<file path="config.mk">
export PLATFORM = asap7
export DESIGN_NAME = reg_file_rv32i
export DESIGN_NICKNAME = d
export VERILOG_FILES = /design/src/rtl/rv32i_pkg.sv /design/src/rtl/reg_file_read_port.sv /design/src/rtl/reg_file_rv32i.sv
export SDC_FILE = /design/constraint.sdc
export NUM_CORES = 2
export LEC_CHECK = 0
export ABC_AREA = 1
export ABC_CLOCK_PERIOD_IN_PS = 235
export CAP_MARGIN = 20
export CORE_MARGIN = 1
export CORE_UTILIZATION = 43
export CORNER = TC
export DETAILED_ROUTE_END_ITERATION = 6
export DONT_BUFFER_PORTS = 1
export RECOVER_POWER = 50
export SYNTH_ARGS = -nofsm -noshare
export SYNTH_HDL_FRONTEND = slang
export SYNTH_SLANG_ARGS = --single-unit
</file>
<file path="constraint.sdc">
# times in ps, capacitances in fF
create_clock -name clk -period 235 [get_ports clk]
set_input_delay 23.5 -clock clk [delete_from_list [all_inputs] [get_ports clk]]
set_output_delay 23.5 -clock clk [all_outputs]
set_load 0.5 [all_outputs]
</file>
<file path="src/rtl/rv32i_pkg.sv">
// Shared RV32I definitions: data width, register-index width, ABI register
// indices and the ALU operation encodings used by decode and datapath alike.
package rv32i_pkg;

   localparam int XLEN      = 32;
   localparam int REG_IDX_W = 5;

   localparam logic [REG_IDX_W-1:0] REG_ZERO = 5'd0;
   localparam logic [REG_IDX_W-1:0] REG_RA   = 5'd1;
   localparam logic [REG_IDX_W-1:0] REG_SP   = 5'd2;
   localparam logic [REG_IDX_W-1:0] REG_GP   = 5'd3;

   typedef enum logic [1:0] {
      ALU_XOR = 2'b00,
      ALU_OR  = 2'b01,
      ALU_AND = 2'b10
   } alu_type_e;

   function automatic logic [XLEN-1:0] alu_apply(input alu_type_e op,
                                                 input logic [XLEN-1:0] a,
                                                 input logic [XLEN-1:0] b);
      logic [XLEN-1:0] res;
      case (op)
         ALU_XOR: res = a ^ b;
         ALU_OR:  res = a | b;
         ALU_AND: res = a & b;
         default: res = {XLEN{1'b0}};
      endcase
      return res;
   endfunction

endpackage

</file>
<file path="src/rtl/reg_file_read_port.sv">
// One register-file read port: x0 forcing, write-first bypass and an optional
// output register selected by REG_READ.
module reg_file_read_port
   import rv32i_pkg::*;
#(
   parameter int XLEN     = rv32i_pkg::XLEN,
   parameter int REG_READ = 0
) (
   input  logic                 clk,
   input  logic                 rst_n,
   input  logic [REG_IDX_W-1:0] rs_addr,
   input  logic [XLEN-1:0]      reg_data,
   input  logic                 wr_en,
   input  logic [REG_IDX_W-1:0] wr_addr,
   input  logic [XLEN-1:0]      wr_data,
   output logic [XLEN-1:0]      rs_data
);

   logic [XLEN-1:0] sel_s;
   logic [XLEN-1:0] data_r;

   // Select x0 zero, bypassed write data, or stored contents.
   always_comb begin
      sel_s = reg_data;
      if (rs_addr == REG_ZERO) begin
         sel_s = {XLEN{1'b0}};
      end else if (wr_en && (wr_addr == rs_addr)) begin
         sel_s = wr_data;
      end else begin
         sel_s = reg_data;
      end
   end

   // Output register; only observed when REG_READ is set.
   always_ff @(posedge clk or negedge rst_n) begin
      if (!rst_n) begin
         data_r <= {XLEN{1'b0}};
      end else begin
         data_r <= sel_s;
      end
   end

   assign rs_data = (REG_READ != 0) ? data_r : sel_s;

endmodule

</file>
<file path="src/rtl/reg_file_rv32i.sv">
// RV32I integer register file: 31 stored registers (x0 hardwired to zero),
// two bypassed read ports, one qualified write port and a raw debug read.
module reg_file_rv32i
   import rv32i_pkg::*;
#(
   parameter int              XLEN     = rv32i_pkg::XLEN,
   parameter logic [XLEN-1:0] SP_RESET = 32'h0000_0000,
   parameter int              REG_READ = 0
) (
   input  logic                 clk,
   input  logic                 rst_n,
   input  logic [REG_IDX_W-1:0] rs1_addr,
   input  logic [REG_IDX_W-1:0] rs2_addr,
   input  logic [REG_IDX_W-1:0] rd_addr,
   input  logic [XLEN-1:0]      rd_data,
   input  logic                 rd_we,
   input  logic                 rd_valid,
   output logic [XLEN-1:0]      rs1_data,
   output logic [XLEN-1:0]      rs2_data,
   input  logic [REG_IDX_W-1:0] dbg_addr,
   output logic [XLEN-1:0]      dbg_data
);

   logic [XLEN-1:0] regs_r [1:31];
   logic [XLEN-1:0] rd_vec_s [0:31];
   logic            we_s;

   assign we_s = rd_we & rd_valid & (rd_addr != REG_ZERO);

   // Storage update: reset values, then qualified writes to x1..x31.
   always_ff @(posedge clk or negedge rst_n) begin
      if (!rst_n) begin
         for (int i = 1; i < 32; i++) begin
            regs_r[i] <= (REG_IDX_W'(i) == REG_SP) ? SP_RESET : {XLEN{1'b0}};
         end
      end else begin
         for (int i = 1; i < 32; i++) begin
            if (we_s && (rd_addr == REG_IDX_W'(i))) begin
               regs_r[i] <= rd_data;
            end
         end
      end
   end

   // Full 32-entry view so every 5-bit index lands in range; entry 0 is zero.
   always_comb begin
      rd_vec_s[0] = {XLEN{1'b0}};
      for (int i = 1; i < 32; i++) begin
         rd_vec_s[i] = regs_r[i];
      end
   end

   assign dbg_data = rd_vec_s[dbg_addr];

   reg_file_read_port #(
      .XLEN     (XLEN),
      .REG_READ (REG_READ)
   ) u_port1 (
      .clk      (clk),
      .rst_n    (rst_n),
      .rs_addr  (rs1_addr),
      .reg_data (rd_vec_s[rs1_addr]),
      .wr_en    (we_s),
      .wr_addr  (rd_addr),
      .wr_data  (rd_data),
      .rs_data  (rs1_data)
   );

   reg_file_read_port #(
      .XLEN     (XLEN),
      .REG_READ (REG_READ)
   ) u_port2 (
      .clk      (clk),
      .rst_n    (rst_n),
      .rs_addr  (rs2_addr),
      .reg_data (rd_vec_s[rs2_addr]),
      .wr_en    (we_s),
      .wr_addr  (rd_addr),
      .wr_data  (rd_data),
      .rs_data  (rs2_data)
   );

endmodule

</file>
==> tab_implementation.tex <==
\begin{tabular}{lr}
\hline
Metric & Value \\
\hline
\multicolumn{2}{l}{\textbf{Die}} \\
Area of the die & 3080 sq um \\
Row count & 197 \\
Die Ht & 55.5 um \\
Top Ports & 152 \\
Core area & 2840 sq um \\
Starting density of the core & 43.3\% \\
Horiz. Die Dim & 55.5 um \\
\multicolumn{2}{l}{\textbf{Timing}} \\
Final Slew Violations & 316 \\
Endpoints failing setup & 1258 \\
Unrepaired setup endpoints after global routing & yes \\
Final period utilization & 199\% \\
Final setup TNS & -67951 ps \\
Max-Slew Margin vs Limit & -47.1\% \\
Slack of the critical path & -233 ps \\
Max Freq & 2140 MHz \\
Number of hold violations in the final report & 0 \\
Clock Skew & 0 ps \\
Clock period minus worst slack & 468 ps \\
Slew of the pin with the lowest slew margin & 471 ps \\
\multicolumn{2}{l}{\textbf{Route}} \\
Post-detailed-route via-to-cell ratio & 9.00 \\
Number of routed nets with antenna violations & 0 \\
Pre-Repair DR Iteration Count & 5 \\
Routed WL & 47300 um \\
DRC violations left & 0 \\
Routed len/inst & 3.98 um \\
Total via count after detailed routing & 107000 \\
Number of DRC markers in iteration 0 & 2113 \\
\multicolumn{2}{l}{\textbf{Yosys}} \\
Synth unique cells & 31 \\
Mapped Area & 1230 sq um \\
Post-synthesis average cell area & 0.129 sq um \\
Post-Synthesis Cells & 9545 \\
Number of warnings reported in the yosys synthesis log & 1 \\
Flip-flop and latch count after synthesis & 992 \\
Part of the Yosys area used for sequential elements & 30.6\% \\
Fraction of post-synthesis cell area in the top cell type by area & 30.6\% \\
Dominant cell type by area after synthesis & DFFASRHQNx1\_ASAP7\_75t\_R \\
Top area cells in the synthesized netlist & DFFASRHQNx1\_ASAP7\_75t\_R (31\%), OAI21x1\_ASAP7\_75t\_R (12\%), AOI211x1\_ASAP7\_75t\_R (10\%) \\
\multicolumn{2}{l}{\textbf{Setup path}} \\
Critical Path RT & 212 ps \\
Worst Path Arrival & 444 ps \\
Startpoint class of the critical path & input port \\
Type of element capturing the critical path & output pin \\
Critical path type & input port to output pin \\
Crit Path Max Fanout & 94 \\
\multicolumn{2}{l}{\textbf{CTS}} \\
CTS root buf & BUFx16f\_ASAP7\_75t\_R \\
Clock tree from TritonCTS & built \\
CTS H-tree lvls & 3 \\
Clk sink count & 992 \\
Clock latency on the worst-skew pair & 116 ps \\
Clock slew seen by the registers of the worst setup and hold paths & 15 ps \\
Worst-case clock buffer depth & 4 \\
Num CTS Buffers & 70 \\
\multicolumn{2}{l}{\textbf{Power and ir drop}} \\
Total power after layout & 0.0172 W \\
Pint & 0.0111 W \\
Seq pwr share & 33.8\% \\
Largest vdd supply drop & 9.51 mV \\
Fraction of power spent switching nets & 35.2\% \\
Leak Pwr & 1190 nW \\
Clock network fraction of design power & 31.4\% \\
Combinational cell fraction of total power & 34.7\% \\
Switching power & 0.00605 W \\
Total power density per cell area & 11800 nW/um\^{}2 \\
\multicolumn{2}{l}{\textbf{Layout}} \\
Ratio of cells with drive above 1 in the final layout & 32.0\% \\
Count of inserted antenna diode cells & 0 \\
Layout Nets & 11300 \\
Final core utilization & 51.3\% \\
Area Overhead vs Synth & 18.4\% \\
Number of flip-flops in the largest register & 992 \\
\multicolumn{2}{l}{\textbf{Global routing}} \\
Via count of the first global-routing pass & 87200 \\
GRT Residual Overflow & 0 \\
Maximum number of pins on one net before global-route repair & 205 \\
First-pass GRT wire length & 63300 um \\
All-layer global routing usage & 17.4\% \\
\multicolumn{2}{l}{\textbf{Job}} \\
Reported max-cap violation count & 1 \\
\multicolumn{2}{l}{\textbf{Worst hold path}} \\
Type of the tightest min-delay check & input port to asynchronous set/reset pin \\
\multicolumn{2}{l}{\textbf{Status}} \\
Outcome & finished with violations \\
Failing checks & capacitance limit, slew limit, setup timing \\
\multicolumn{2}{l}{\textbf{Place}} \\
Final GP Congestion & 0.609 \\
Estimated wirelength of the detail-placed design & 28700 um \\
Place WS & -269 ps \\
IO buf count & 0 \\
\hline
\end{tabular}
worst paths after layout:
kind                                             endpoint  slack, ps                       from  cells after the start
worst max-delay path                         rs1_data[30]       -233                rs1_addr[1]                      8
worst min-delay path            rd_vec_s[463]$_DFFE_PN0P_          4                      rst_n                      6
worst max register to register  rd_vec_s[117]$_DFFE_PN0P_         49  rd_vec_s[117]$_DFFE_PN0P_                      5
worst min register to register  rd_vec_s[735]$_DFFE_PN0P_         75  rd_vec_s[735]$_DFFE_PN0P_                      2
max in group asynchronous       rd_vec_s[868]$_DFFE_PN0P_       -171                      rst_n                      8
min in group clk                 rd_vec_s[96]$_DFFE_PN0P_         19                 rd_data[0]                      4
per-layer routing:
layer,up-vias,routed length [um],GRT usage (%)
M7,-,0,0
M6,0,21,0
M5,34,1230,2.77
M4,872,8150,6.89
M3,10300,22700,35.3
M2,61100,15100,40.1
M1,34400,-,-
placed cells by master, fill, tap and decap left out, types with 8 or more instances in the layout:
cell type | synthesis | layout
AND2x2_ASAP7_75t_R | 801 | 769
AND2x4_ASAP7_75t_R | 0 | 32
AO21x1_ASAP7_75t_R | 618 | 619
AOI211x1_ASAP7_75t_R | 737 | 737
AOI21x1_ASAP7_75t_R | 513 | 513
BUFx10_ASAP7_75t_R | 0 | 17
BUFx12f_ASAP7_75t_R | 0 | 68
BUFx16f_ASAP7_75t_R | 0 | 51
BUFx2_ASAP7_75t_R | 741 | 363
BUFx24_ASAP7_75t_R | 0 | 104
BUFx3_ASAP7_75t_R | 121 | 695
BUFx4f_ASAP7_75t_R | 8 | 25
BUFx6f_ASAP7_75t_R | 46 | 336
BUFx8_ASAP7_75t_R | 0 | 15
DFFASRHQNx1_ASAP7_75t_R | 992 | 992
INVx1_ASAP7_75t_R | 411 | 363
INVx2_ASAP7_75t_R | 5 | 38
INVx3_ASAP7_75t_R | 1 | 13
INVx4_ASAP7_75t_R | 0 | 13
NAND2x1_ASAP7_75t_R | 1346 | 1128
NAND2x2_ASAP7_75t_R | 2 | 220
NOR2x1_ASAP7_75t_R | 1003 | 1002
OA21x2_ASAP7_75t_R | 821 | 821
OAI21x1_ASAP7_75t_R | 1280 | 1280
OR3x1_ASAP7_75t_R | 17 | 17
OR4x1_ASAP7_75t_R | 14 | 14
TIEHIx1_ASAP7_75t_R | 1 | 992
XNOR2x2_ASAP7_75t_R | 8 | 8
through the flow:
| step | hold slack [ps] | cells | cell area (sq um) |
|---|---|---|---|
| after floorplan | 2.34 | 10500 | 1290 |
| after global placement | 3.51 | 11200 | 1360 |
| after detailed placement | 3.44 | 11200 | 1360 |
| after CTS | 0.161 | 11700 | 1440 |
| after global routing | 2.71 | 11900 | 1460 |
| final | 3.52 | 11900 | 1460 |
worst max-delay path: stages:
cell and delay (ps):
BUFx24_ASAP7_75t_R 88, BUFx24_ASAP7_75t_R 34, OAI21x1_ASAP7_75t_R 38, NOR2x1_ASAP7_75t_R 26, AOI21x1_ASAP7_75t_R 19, NAND2x1_ASAP7_75t_R 17, AOI21x1_ASAP7_75t_R 15, OAI21x1_ASAP7_75t_R 19
cells in the mapped netlist, drive strengths merged:
| cell type | n |
|---|---|
| NOR2 | 1004 |
| BUF | 966 |
| NAND2 | 1348 |
| OAI21 | 1280 |
| XNOR2 | 8 |
| AO21 | 619 |
| OR4 | 14 |
| DFFASRHQN | 992 |
| XOR2 | 1 |
| NAND3 | 1 |
| AOI21 | 513 |
| OA21 | 821 |
| AND4 | 2 |
| AOI211 | 737 |
| AND2 | 801 |
| OR2 | 1 |
| OR5 | 1 |
| OR3 | 17 |
| TIEHI | 1 |
| AND3 | 1 |
| INV | 417 |
final cells by class:
cell class              count  area [sq um]
fillers                 14600          1380
multi-input cells        7169           772
flip-flops and latches    992           376
repair buffers           1583           191
tie cells                 992          43.4
clock buffers              96          34.2
inverters                 417          20.2
well taps                 593          17.3
clock inverters            22          1.84
repair inverters            2         0.306
repair_timing:
| action | CTS | global route |
|---|---|---|
| pin swaps | 157 | 169 |
| setup endpoints to repair | 96 | 764 |
| cloned | 32 | 39 |
| hold buffers | 225 | 14 |
| endpoints found under the hold margin | 1315 | 218 |
| gates resized for setup | 165 | 142 |
| setup buffers | 124 | 92 |
power groups by stage:
stage	Combinational [W]	Clock, W	Sequential [W]
2_1_floorplan	0.00424	0	0.00588
3_3_place_gp	0.00524	0	0.00589
3_5_place_dp	0.00528	0	0.00590
4_1_cts	0.00568	0.00536	0.00580
5_1_grt	0.00615	0.00553	0.00585
6_report	0.00596	0.00540	0.00581
kinds of logic after synthesis:
logic type / share of synthesized area, %
xor gates and xnor gates: 0.117
buffers and inverters: 7.82
DFF: 30.6
other: 0.00356
and+or+nand+nor: 22.7
AOI/OAI and AO/OA: 38.7
No activity file was read; power rests on OpenSTA's default activity.
